### config.mk
export PLATFORM = ihp-sg13g2
export DESIGN_NAME = keypad_debounce_edge
export DESIGN_NICKNAME = d
export VERILOG_FILES = /design/src/rtl/keypad_debounce_edge.sv
export SDC_FILE = /design/constraint.sdc
export NUM_CORES = 1
export LEC_CHECK = 0
export ABC_CLOCK_PERIOD_IN_PS = 2700
export BUFFER_PORTS_ARGS = -buffer_cell sg13g2_buf_2
export CAP_MARGIN = 10
export CELL_PAD_IN_SITES_DETAIL_PLACEMENT = 0
export CELL_PAD_IN_SITES_GLOBAL_PLACEMENT = 1
export CORE_ASPECT_RATIO = 1.4
export CORE_MARGIN = 20
export CORE_UTILIZATION = 50
export DETAILED_ROUTE_END_ITERATION = 12
export MAX_ROUTING_LAYER = Metal4
export PLACE_DENSITY = 0.87
export SLEW_MARGIN = 30
export SYNTH_ARGS = -nofsm -noshare
export SYNTH_HDL_FRONTEND = slang
export SYNTH_SLANG_ARGS = --single-unit
### constraint.sdc
create_clock -name clk -period 2.7 [get_ports clk]
set_input_delay 0.405 -clock clk [delete_from_list [all_inputs] [get_ports clk]]
set_output_delay 0.405 -clock clk [all_outputs]
set_load 0.01 [all_outputs]
### src/rtl/keypad_debounce_edge.sv
// Keypad front end: normalise, 2-FF sync, counter debounce, rising-edge one-hot press pulse with lockout.
// Latency: raw change -> key_level after 2+DB_CYCLES edges, key_pulse one edge later; no backpressure (free-running pulses).
module keypad_debounce_edge #(
    parameter int WIDTH         = 11,
    parameter int DB_CYCLES     = 500000,
    parameter int CNT_W         = 19,
    parameter bit IN_ACTIVE_LOW = 1'b1
) (
    input  logic             clk,
    input  logic             n_rst,
    input  logic [WIDTH-1:0] key_raw,
    output logic [WIDTH-1:0] key_level,
    output logic [WIDTH-1:0] key_pulse,
    output logic             multi_press
);

    localparam logic [CNT_W-1:0] CNT_MAX = CNT_W'(DB_CYCLES - 1);
    localparam logic [CNT_W-1:0] CNT_ONE = CNT_W'(1);

    logic [WIDTH-1:0] norm;
    logic [WIDTH-1:0] sync1_q, sync1_d;
    logic [WIDTH-1:0] sync2_q, sync2_d;
    logic [WIDTH-1:0] stb_q, stb_d;
    logic [WIDTH-1:0] stb_dly_q, stb_dly_d;
    logic [CNT_W-1:0] cnt_q [WIDTH];
    logic [CNT_W-1:0] cnt_d [WIDTH];
    logic [WIDTH-1:0] rise;
    logic [WIDTH-1:0] key_pulse_q, key_pulse_d;
    logic             multi_press_q, multi_press_d;

    // Everything downstream works on active-high "pressed", so reset 0 means released.
    assign norm = IN_ACTIVE_LOW ? ~key_raw : key_raw;

    always_comb begin
        sync1_d   = norm;
        sync2_d   = sync1_q;
        stb_d     = stb_q;
        stb_dly_d = stb_q;
        for (int i = 0; i < WIDTH; i++) begin
            cnt_d[i] = '0;
            if (sync2_q[i] != stb_q[i]) begin
                if (cnt_q[i] == CNT_MAX) begin
                    stb_d[i] = sync2_q[i];
                end else begin
                    cnt_d[i] = cnt_q[i] + CNT_ONE;
                end
            end
        end

        rise          = stb_q & ~stb_dly_q;
        key_pulse_d   = '0;
        multi_press_d = 1'b0;
        // Only a lone press with nothing else held is forwarded; chords and rollover are flagged instead.
        if (rise != '0) begin
            if ($onehot(rise) && (stb_dly_q == '0)) begin
                key_pulse_d = rise;
            end else begin
                multi_press_d = 1'b1;
            end
        end
    end

    always_ff @(posedge clk or negedge n_rst) begin
        if (!n_rst) begin
            sync1_q       <= '0;
            sync2_q       <= '0;
            stb_q         <= '0;
            stb_dly_q     <= '0;
            key_pulse_q   <= '0;
            multi_press_q <= 1'b0;
            for (int i = 0; i < WIDTH; i++) begin
                cnt_q[i] <= '0;
            end
        end else begin
            sync1_q       <= sync1_d;
            sync2_q       <= sync2_d;
            stb_q         <= stb_d;
            stb_dly_q     <= stb_dly_d;
            key_pulse_q   <= key_pulse_d;
            multi_press_q <= multi_press_d;
            for (int i = 0; i < WIDTH; i++) begin
                cnt_q[i] <= cnt_d[i];
            end
        end
    end

    assign key_level   = stb_q;
    assign key_pulse   = key_pulse_q;
    assign multi_press = multi_press_q;

endmodule

### ihp-sg13g2_excerpts/config.mk
# From ihp-sg13g2/config.mk (excerpt)
# The design's config.mk overrides what is set with ?=.
export DONT_USE_CELLS += \
sg13g2_lgcp_1 \
sg13g2_sighold \
sg13g2_slgcp_1 \
sg13g2_dfrbp_2
export IO_PLACER_V ?= Metal2
export IO_PLACER_H ?= Metal3
export MIN_ROUTING_LAYER    ?= Metal2
export MAX_ROUTING_LAYER    ?= Metal5
### ihp-sg13g2_excerpts/tech.lef
# From ihp-sg13g2/lef/sg13g2_tech.lef (excerpt)
LAYER Metal1
  TYPE ROUTING ;
  DIRECTION HORIZONTAL ;
  PITCH 0.42 ;
  WIDTH 0.16 ;
END Metal1
LAYER Metal2
  TYPE ROUTING ;
  DIRECTION VERTICAL ;
  PITCH 0.48 ;
  WIDTH 0.20 ;
END Metal2
LAYER Metal3
  TYPE ROUTING ;
  DIRECTION HORIZONTAL ;
  PITCH 0.42 ;
  WIDTH 0.20 ;
END Metal3
LAYER Metal4
  TYPE ROUTING ;
  DIRECTION VERTICAL ;
  PITCH 0.48 ;
  WIDTH 0.20 ;
END Metal4
LAYER Metal5
  TYPE ROUTING ;
  DIRECTION HORIZONTAL ;
  PITCH 0.42 ;
  WIDTH 0.20 ;
END Metal5
# From ihp-sg13g2/lef/sg13g2_stdcell.lef (excerpt)
SITE CoreSite
  CLASS CORE ;
  SIZE 0.48 BY 3.78 ;
END CoreSite
### ihp-sg13g2_excerpts/setRC.tcl
# From ihp-sg13g2/setRC.tcl (excerpt)
# Resistance in kohm and capacitance in pF, per um of wire. Final timing uses extracted values instead.
set_layer_rc -layer Metal2 -resistance 2.53519E-03 -capacitance 1.69121E-04
set_layer_rc -layer Metal3 -resistance 1.54329E-03 -capacitance 1.82832E-04
set_layer_rc -layer Metal4 -resistance 6.31424E-04 -capacitance 1.66454E-04
set_layer_rc -layer Metal5 -resistance 6.84051E-04 -capacitance 8.57431E-05
set_wire_rc -signal -resistance 2.07259E-03 -capacitance 1.73072E-04
set_wire_rc -clock -resistance 2.48603E-03 -capacitance 1.44812E-04
### ihp-sg13g2_excerpts/cells.lib
/* Excerpt of the cell library that the flow read, with its values unchanged. Cells: for some kinds
   of gate, the type with the most total area after synthesis (run 1). Some cells of the worst setup
   path after layout (run 1) are included. Delay tables are given for some arcs of that path. Of an
   arc's conditions, only those that set its delay on the path are kept. Everything else is left
   out. */
/* ihp-sg13g2/lib/sg13g2_stdcell_typ_1p20V_25C.lib */
library (sg13g2_stdcell_typ_1p20V_25C) {
  delay_model : table_lookup;
  capacitive_load_unit (1,pf);
  leakage_power_unit : "1pW";
  time_unit : "1ns";
  voltage_unit : "1V";
  input_threshold_pct_fall : 50;
  input_threshold_pct_rise : 50;
  nom_temperature : 25;
  nom_voltage : 1.2;
  output_threshold_pct_fall : 50;
  output_threshold_pct_rise : 50;
  slew_lower_threshold_pct_fall : 20;
  slew_lower_threshold_pct_rise : 20;
  slew_upper_threshold_pct_fall : 80;
  slew_upper_threshold_pct_rise : 80;
  operating_conditions (sg13g2_stdcell_typ_1p20V_25C) {
    process : 1;
    temperature : 25;
    voltage : 1.2;
  }
  lu_table_template (TIMING_DELAY_7x7ds1) {
    variable_1 : input_net_transition;
    variable_2 : total_output_net_capacitance;
  }
  cell (sg13g2_a221oi_1) {
    area : 14.5152;
    pin (Y) {
      direction : "output";
      function : "!((A1*A2)+(B1*B2)+C1)";
      timing () {
        related_pin : "B2";
        timing_sense : negative_unate;
        timing_type : combinational;
        when : "(A1 * !A2 * B1 * !C1)";
        cell_rise (TIMING_DELAY_7x7ds1) {
          index_1 ("0.0186, 0.0966, 0.174, 0.3294, 0.6408, 1.263, 2.5074");
          index_2 ("0.001, 0.0234, 0.039, 0.0648, 0.108, 0.18, 0.3");
          values ( \
            "0.107336, 0.3069, 0.444153, 0.670791, 1.05023, 1.68157, 2.73412", \
            "0.136267, 0.33759, 0.475176, 0.70241, 1.08132, 1.71433, 2.76564", \
            "0.157489, 0.364341, 0.502094, 0.729024, 1.10886, 1.74051, 2.79396", \
            "0.190059, 0.415989, 0.55627, 0.784059, 1.16386, 1.79589, 2.8489", \
            "0.23475, 0.5061, 0.657984, 0.894278, 1.27707, 1.90975, 2.9628", \
            "0.292029, 0.639331, 0.81966, 1.08393, 1.48967, 2.13348, 3.18669", \
            "0.375875, 0.83052, 1.06028, 1.38107, 1.84952, 2.54799, 3.6347" \
          );
        }
      }
    }
    pin (A1) {
      direction : "input";
      capacitance : 0.00296655;
      rise_capacitance : 0.00294125;
      fall_capacitance : 0.00299185;
    }
    pin (A2) {
      direction : "input";
      capacitance : 0.00300247;
      rise_capacitance : 0.00305076;
      fall_capacitance : 0.00295419;
    }
    pin (B1) {
      direction : "input";
      capacitance : 0.00292453;
      rise_capacitance : 0.00291621;
      fall_capacitance : 0.00293285;
    }
    pin (B2) {
      direction : "input";
      capacitance : 0.00302059;
      rise_capacitance : 0.00308525;
      fall_capacitance : 0.00295594;
    }
    pin (C1) {
      direction : "input";
      capacitance : 0.0028559;
      rise_capacitance : 0.00293337;
      fall_capacitance : 0.00277843;
    }
  }
  cell (sg13g2_buf_1) {
    area : 7.2576;
    pin (X) {
      direction : "output";
      function : "A";
      timing () {
        related_pin : "A";
        timing_sense : positive_unate;
        timing_type : combinational;
        cell_rise (TIMING_DELAY_7x7ds1) {
          index_1 ("0.0186, 0.0966, 0.174, 0.3294, 0.6408, 1.263, 2.5074");
          index_2 ("0.001, 0.0234, 0.039, 0.0648, 0.108, 0.18, 0.3");
          values ( \
            "0.0497009, 0.115315, 0.158891, 0.230819, 0.350969, 0.551218, 0.884669", \
            "0.0829743, 0.149228, 0.192875, 0.26469, 0.385024, 0.585176, 0.91895", \
            "0.103788, 0.170779, 0.214343, 0.286279, 0.406452, 0.606907, 0.940268", \
            "0.132908, 0.202704, 0.246186, 0.317797, 0.437829, 0.63809, 0.971759", \
            "0.172056, 0.249008, 0.292117, 0.363637, 0.483223, 0.683356, 1.01661", \
            "0.224761, 0.315172, 0.358203, 0.429152, 0.5489, 0.747993, 1.08054", \
            "0.295565, 0.406667, 0.45348, 0.525325, 0.64542, 0.845755, 1.1786" \
          );
        }
      }
    }
    pin (A) {
      direction : "input";
      capacitance : 0.00226339;
      rise_capacitance : 0.00229273;
      fall_capacitance : 0.00223405;
    }
  }
  cell (sg13g2_dfrbpq_1) {
    area : 48.9888;
    cell_leakage_power : 510.516;
    pin (Q) {
      direction : "output";
      function : "IQ";
    }
    pin (CLK) {
      direction : "input";
      capacitance : 0.00276968;
      rise_capacitance : 0.00296935;
      fall_capacitance : 0.00253673;
    }
    pin (D) {
      direction : "input";
      capacitance : 0.00141962;
      rise_capacitance : 0.00140953;
      fall_capacitance : 0.00142972;
    }
    pin (RESET_B) {
      direction : "input";
      capacitance : 0.00508666;
      rise_capacitance : 0.00509659;
      fall_capacitance : 0.00507838;
    }
    ff (IQ,IQN) {
      clear : "RESET_B'";
      clocked_on : "CLK";
      next_state : "D";
    }
  }
  cell (sg13g2_mux2_2) {
    area : 19.9584;
    pin (X) {
      direction : "output";
      function : "(!S*A0)+(S*A1)";
      timing () {
        related_pin : "S";
        timing_sense : negative_unate;
        timing_type : combinational;
        when : "(A0 * !A1)";
        cell_fall (TIMING_DELAY_7x7ds1) {
          index_1 ("0.0186, 0.0966, 0.174, 0.3294, 0.6408, 1.263, 2.5074");
          index_2 ("0.001, 0.0468, 0.078, 0.1296, 0.216, 0.36, 0.6");
          values ( \
            "0.15996, 0.238554, 0.27659, 0.335951, 0.43254, 0.592519, 0.858846", \
            "0.193317, 0.272163, 0.310003, 0.369416, 0.466192, 0.626262, 0.892759", \
            "0.214624, 0.293276, 0.331283, 0.390525, 0.48729, 0.647503, 0.913652", \
            "0.245266, 0.323874, 0.36169, 0.42102, 0.517797, 0.677954, 0.944068", \
            "0.28999, 0.36845, 0.406695, 0.465923, 0.56268, 0.722743, 0.98889", \
            "0.352524, 0.431608, 0.469421, 0.528779, 0.62552, 0.785975, 1.05203", \
            "0.437078, 0.517357, 0.555379, 0.61486, 0.71183, 0.872073, 1.13843" \
          );
        }
      }
    }
    pin (A0) {
      direction : "input";
      capacitance : 0.00277208;
      rise_capacitance : 0.00281155;
      fall_capacitance : 0.0027326;
    }
    pin (A1) {
      direction : "input";
      capacitance : 0.00287527;
      rise_capacitance : 0.00291488;
      fall_capacitance : 0.00283566;
    }
    pin (S) {
      direction : "input";
      capacitance : 0.00504218;
      rise_capacitance : 0.0050886;
      fall_capacitance : 0.00499575;
    }
  }
  cell (sg13g2_nand3_1) {
    area : 9.072;
    cell_leakage_power : 87.1848;
    pin (Y) {
      direction : "output";
      function : "!(A*B*C)";
    }
    pin (A) {
      direction : "input";
      capacitance : 0.00287977;
      rise_capacitance : 0.00291574;
      fall_capacitance : 0.0028438;
    }
    pin (B) {
      direction : "input";
      capacitance : 0.00300949;
      rise_capacitance : 0.00311491;
      fall_capacitance : 0.00290407;
    }
    pin (C) {
      direction : "input";
      capacitance : 0.00297917;
      rise_capacitance : 0.00310025;
      fall_capacitance : 0.00285809;
    }
  }
  cell (sg13g2_nor2_1) {
    area : 7.2576;
    cell_leakage_power : 82.9235;
    pin (Y) {
      direction : "output";
      function : "!(A+B)";
    }
    pin (A) {
      direction : "input";
      capacitance : 0.00304068;
      rise_capacitance : 0.00301218;
      fall_capacitance : 0.00306918;
    }
    pin (B) {
      direction : "input";
      capacitance : 0.00291906;
      rise_capacitance : 0.00299277;
      fall_capacitance : 0.00284534;
    }
  }
  cell (sg13g2_xnor2_1) {
    area : 14.5152;
    cell_leakage_power : 194.767;
    pin (Y) {
      direction : "output";
      function : "!(A^B)";
    }
    pin (A) {
      direction : "input";
      capacitance : 0.00562179;
      rise_capacitance : 0.00565498;
      fall_capacitance : 0.0055886;
    }
    pin (B) {
      direction : "input";
      capacitance : 0.00508831;
      rise_capacitance : 0.00510961;
      fall_capacitance : 0.00506701;
    }
  }
}
The excerpt's cells in the synthesized netlist (run 1):

Cells by type
* dfrbpq_1: number 265, area 12982.0 um2
* nor2_1: number 230, area 1669.2 um2
* xnor2_1: number 110, area 1596.7 um2
* nand3_1: number 57, area 517.1 um2
* buf_1: number 45, area 326.6 um2
* mux2_2: number 2, area 39.9 um2
* a221oi_1: number 1, area 14.5 um2
* other types (25): number 427, area 4679.3 um2
* total: number 1137, area 21825.3 um2

Cell delays on the worst setup path of the routed design (run 1):

With extracted wires. A load is pins plus wire; the timer also models wire resistance, so a delay can differ from the table's value at that load.

* path kind: reg2reg
* launch clock arrival: 0.3041 ns

Arcs
* dfrbpq_1: timing arc CLK to Q, edges rise to rise, wire delay to the input 0.0000 ns, input slew 0.0257 ns, output load 0.0227 pF, cell delay 0.2227 ns
* nor2b_2: timing arc B_N to Y, edges rise to rise, wire delay to the input 0.0001 ns, input slew 0.0987 ns, output load 0.0152 pF, cell delay 0.1593 ns
* xor2_1: timing arc A to X, edges rise to rise, wire delay to the input 0.0001 ns, input slew 0.0814 ns, output load 0.0175 pF, cell delay 0.1994 ns
* mux2_2: timing arc S to X, edges rise to fall, wire delay to the input 0.0003 ns, input slew 0.1684 ns, output load 0.0114 pF, cell delay 0.2309 ns
* or3_1: timing arc B to X, edges fall to fall, wire delay to the input 0.0000 ns, input slew 0.0479 ns, output load 0.0036 pF, cell delay 0.1476 ns
* a221oi_1: timing arc B2 to Y, edges fall to rise, wire delay to the input 0.0000 ns, input slew 0.0359 ns, output load 0.0310 pF, cell delay 0.3800 ns
* buf_1: timing arc A to X, edges rise to rise, wire delay to the input 0.0001 ns, input slew 0.4363 ns, output load 0.0210 pF, cell delay 0.2106 ns
* and2_1: timing arc B to X, edges rise to rise, wire delay to the input 0.0002 ns, input slew 0.0984 ns, output load 0.0036 pF, cell delay 0.1105 ns

* arrival time: 1.9660 ns
* data required time: 2.8860 ns
* setup slack: 0.9200 ns

==> qor.txt, run 1 <==
Die Footprint: 0.0622 mm2
CP required: 2.89 ns
Leak pwr: 1290 nW
CP endpoint kind: flop
DP Cell Count: 1178
Initial Util: 0.512
Worst Path Max Fanout: 7
Worst ir drop on vdd: 11600 uV
Final Util: 0.569
Clk sinks: 265
Clock Latency Late Sink: 0.30 ns
Setup CP Type: reg2reg
Root buf cell: buf_8
Fmax: 0.562 GHz
Startpoint Class: flop
Synth area leaders: dfrbpq_1 59%, nor2_1 7.6%, xnor2_1 7.3%, xor2_1 6.8%, nand3_1 2.4%
Post-synth top cells: 265 x dfrbpq_1, 230 x nor2_1, 110 x xnor2_1
# nets final: 1236
Tap cells: 0
Total iterations of the first detailed-routing run: 4
Layout cell share with drive strength beyond 1: 0.0838
CTS tree: done
Area Overhead vs Synth: 11.0%
Syn Area/Cell: 19.2 um2
Die W: 217 um
Synth Register Bits: 265
# IOs: 36
Tmin final: 1.78 ns
Max-cap violations: 0
CTS resizes: 0
Hold endpoint: sync2_q[3]
Drt initial violations: 249
Unique masters post-synth: 32
Tot Pwr: 0.00912 W
# fillers: 2175
Site Rows: 64
H-tree depth: 3
R2R depth: 7
Clock skew: 0.00882 ns
Ys flop type: dfrbpq_1
Finish-stage setup viols: 0
Endpoints failing hold: 0
Port Buf Inserts: 35
Vert. Die Dim: 287 um
Drt wl/cell: 23.9 um
Syn Inst Count: 1137
Max-fanout violation count: 0
Share of the synthesized area in the top cell type: 0.595
RSZ-0062 raised after global routing: no
Compound-Gate Fraction of Synth Area: 0.00374
Initial antenna violation count: 0
YS warnings: 1
CP arrival: 1.97 ns
Post-CTS setup repair buffer count: 0
Outcome: finished clean
Antenna-violating nets left: 0
Pwr Density: 376 mW/mm2
Drt drc: 0
Final Non-Filler Cells: 1229
Fin crit share: 0.659
Antenna diodes: 0
Vias in the first global route: 7900
Cell taking the most area after synthesis: dfrbpq_1
Overall global routing resource usage: 0.0885
Syn Nets: 1150
Simple-Gate Fraction of Synth Area: 0.219
Largest net degree at the start of global routing: 9
Most common cell in the netlist: dfrbpq_1
Reg2reg setup slack: 0.92 ns
Global placement routability congestion: 0.607
HP Start: sync1_q[3]
Xor and xnor area share after synthesis: 0.141
Slew HR: 0.826
First-pass GRT wire length: 48500 um
Wirelength, routed: 29400 um
Hold Path Stages: 0
Grt ovf: 0
Via/cell ratio: 6.19
CTS Hold Bufs: 0
Launching point of the worst reg2reg path: key_level[7]
Min-Delay Path Class: reg2reg
Clk buf depth: 3
Placed wire-length estimate: 21200 um
Via Count: 7605
Post-synthesis sequential area ratio: 0.595
Main combinational cell family by area after synthesis: simple AND/OR/NAND/NOR gates
RR Endpoint: key_pulse[6]
Syn Std Cell Area: 0.0218 mm2
Worst Tran Pin Value: 0.436 ns
Hold WS: 0.192 ns
Max-slew violations: 0
Area of the core: 0.0426 mm2
Reg clk slew, reported paths: 0.03 ns
Post-synthesis mux area share: 0.0101
Setup TNS Final: 0 ns
CTS buffer count: 43
per-layer routing:
layer / GRT usage / vias up / part of all wire / routed length [um]
Metal1: - / 4125 / - / -
Metal2: 0.181 / 3415 / 0.61 / 18100
Metal3: 0.0857 / 65 / 0.38 / 11100
Metal4: 0 / 0 / 0.0087 / 257
Metal5: - / - / 0 / 0
flip-flops by register name (all words and copies together) (netlist names):
signal	count
cnt_q	209
stb_dly_q	11
sync2_q	11
sync1_q	11
key_pulse	11
multi_press	1
key_level	11
cell type report:
class	count	area (um2)	share of cell area
clock buffer	50	2070	0.0855
sequential	265	13000	0.536
timing repair buffer	96	771	0.0318
clock inverter	1	5.44	0.000225
multi-input combinational	773	8170	0.337
inverter	44	240	0.00988
cells in the final DEF, fill, tap and decap left out, types with 38 or more instances in the layout:
master	netlist	layout
nand2_1	64	64
xnor2_1	110	110
buf_2	8	41
nand3_1	57	57
inv_1	44	45
buf_16	0	41
nor2_1	230	230
dfrbpq_1	265	265
buf_1	45	55
xor2_1	102	102
nand4_1	38	38
critical path, cell delays in order, from the launching register on:
cell	delay (ns)
dfrbpq_1	0.22
nor2b_2	0.16
xor2_1	0.20
mux2_2	0.23
or3_1	0.15
a221oi_1	0.38
buf_1	0.21
and2_1	0.11
power by group:
group	internal [W]	total [W]	switching, W
Clock	0.00244	0.00358	0.00114
Sequential	0.00537	0.00540	0.0000310
Combinational	0.0000442	0.000142	0.0000976
cells by family after synthesis:
family                 after synthesis
AO/OA/AOI/OAI                        8
AND/OR/NAND/NOR                    541
multiplexers                        12
buffers and inverters               99
XOR/XNOR                           212
flip-flops                         265
per-stage QoR:
step | worst slack, ns | area, um2
floorplan | 1.25 | 21800
global route | 0.806 | 24200
detailed placement | 0.948 | 22200
global placement | 0.993 | 22200
finish | 0.920 | 24200
CTS | 0.924 | 24200
how the worst max path moves through the flow:
stage / from / endpoint / slack [ns]
2_1_floorplan: key_level[7] / key_pulse[4] / 1.25
3_5_place_dp: key_level[7] / key_pulse[2] / 0.95
6_report: key_level[7] / key_pulse[6] / 0.92
3_3_place_gp: key_level[7] / key_pulse[2] / 0.99
4_1_cts: key_level[7] / key_pulse[2] / 0.92
5_1_grt: key_level[5] / key_pulse[6] / 0.81
(Power assumes the default switching activity.)
==> run 2, diff against run 1 <==
- ABC_CLOCK_PERIOD_IN_PS: 2700 -> 1650
- clock period: 2.7 -> 1.65 ns (I/O delays scaled with it)
==> qor.txt, run 2 (synthesis results as in run 1) <==
Via Count: 7620
Post-CTS setup repair buffer count: 0
Max-cap violations: 0
Setup CP Type: reg2reg
Clk pwr share: 0.392
Max-slew violations: 0
CTS resizes: 0
Crit path cell chain: nor2b_2 > xor2_1 > mux2_2 > or3_1 > a221oi_1 > buf_1 > and2_1
Tmin final: 1.50 ns
Pre-CTS WS: 0.160 ns
Worst Tran Pin Value: 0.334 ns
CP required: 1.83 ns
Placed wire-length estimate: 21800 um
Switching power share of the total: 0.139
Largest net degree at the start of global routing: 9
Finish-stage setup viols: 0
Clock Latency Late Sink: 0.30 ns
Clk buf depth: 3
Site Rows: 64
Endpoints failing hold: 0
Initial Util: 0.512
Worst path slowest cell: dfrbpq_1
Antenna-violating nets left: 0
Port Buf Inserts: 35
Logic gate share of total power: 0.016
Via/cell ratio: 6.13
Grt ovf: 0
Placed cell area: 0.0223 mm2
Die W: 217 um
Internal Power: 0.0129 W
Tot Pwr: 0.0149 W
Total iterations of the first detailed-routing run: 4
Vias in the first global route: 8083
CP endpoint kind: flop
Pwr Density: 612 mW/mm2
Overall global routing resource usage: 0.0903
Reg clk slew, reported paths: 0.02 ns
Global placement routability congestion: 0.597
CP arrival: 1.68 ns
Clock skew: 0.00808 ns
Most frequent cells in the layout: 265 x dfrbpq_1, 230 x nor2_1, 110 x xnor2_1
Slew HR: 0.867
Antenna diodes: 0
Area Overhead vs Synth: 11.8%
Clk sinks: 265
Layout cell share with drive strength beyond 1: 0.0860
Setup TNS Final: 0 ns
Worst ir drop on vdd: 8800 uV
# fillers: 2181
Max reg flops: 209
Area of the core: 0.0426 mm2
RSZ-0062 raised after global routing: no
Die Footprint: 0.0622 mm2
Fmax: 0.666 GHz
Post-route cell area: 0.0244 mm2
CTS buffer count: 43
Startpoint Class: flop
Min-Delay Path Class: in2reg
H-tree depth: 3
# nets final: 1251
Root buf cell: buf_8
Drt wl/cell: 24.0 um
Drt drc: 0
Fin crit share: 0.910
Max-fanout violation count: 0
Leak pwr: 1280 nW
Psw: 0.00207 W
CTS tree: done
Outcome: finished clean
Top reg by flops: cnt_q
Drt initial violations: 344
Vert. Die Dim: 287 um
Most common cell after layout, fill and taps aside: dfrbpq_1
Flop pwr share: 0.592
Tap cells: 0
Final setup margin: 0.148 ns
CTS Hold Bufs: 0
Wirelength, routed: 29800 um
Slowest cell delay on critical path: 0.23 ns
Initial antenna violation count: 0
Worst Path Max Fanout: 6
First-pass GRT wire length: 49400 um
# IOs: 36
## run 2: cell count changes in the layout (fill, tap and decap cells not counted)
cell / change
buf_1: +11
buf_8: +3
buf_2: +1
## run 2: final cells by class
type / count / area, um2 / area share
flip-flops and latches: 265 / 13000 / 0.532
multi-input cells: 773 / 8170 / 0.335
clock buffers: 50 / 2070 / 0.0849
repair buffers: 111 / 931 / 0.0382
inverters: 44 / 240 / 0.00982
clock inverters: 1 / 5.44 / 0.000223
## run 2: path summary, 6_finish.rpt
path / from / endpoint / slack, ns / cells after the start
setup / recovery: key_level[7] / key_pulse[2] / 0.15 / 7
hold / removal: key_raw[3] / sync1_q[3] / 0.05 / 2
setup reg to reg: key_level[7] / key_pulse[2] / 0.15 / 7
hold reg to reg: sync1_q[3] / sync2_q[3] / 0.19 / 0
max in group asynchronous: n_rst / cnt_q[26] / 0.91 / 4
min in group asynchronous: n_rst / cnt_q[197] / 0.24 / 2
## run 2: metrics by stage
stage	util	cells	hold WS [ns]
after floorplan	-	1137	0.184
after global placement	0.524	1193	0.184
after detailed placement	0.524	1193	0.184
after CTS	0.572	1244	0.0202
after global routing	0.572	1244	0.0135
final	0.572	1244	0.0531
## run 2: critical path, delay by kind of cell, from the launching register on
kind                      cells  cell delay, ns
xor gates and xnor gates      1            0.18
buffers and inverters         1            0.16
and+or+nand+nor               3            0.42
AOI/OAI and AO/OA             1            0.17
DFF                           1            0.23
muxes                         1            0.23
## run 2: metal layers
metal	track usage	vias up	wire, um
Metal5	-	-	0
Metal4	0.000432	0	792
Metal3	0.0859	90	11000
Metal2	0.186	3373	18000
Metal1	-	4157	-
## run 2: power groups by stage
stage	sequential (W)	clock, W	combinational (W)
2_1_floorplan	0.00889	0	0.0000975
3_3_place_gp	0.00890	0	0.000240
3_5_place_dp	0.00890	0	0.000246
4_1_cts	0.00883	0.00592	0.000249
5_1_grt	0.00884	0.00616	0.000274
6_report	0.00884	0.00585	0.000243
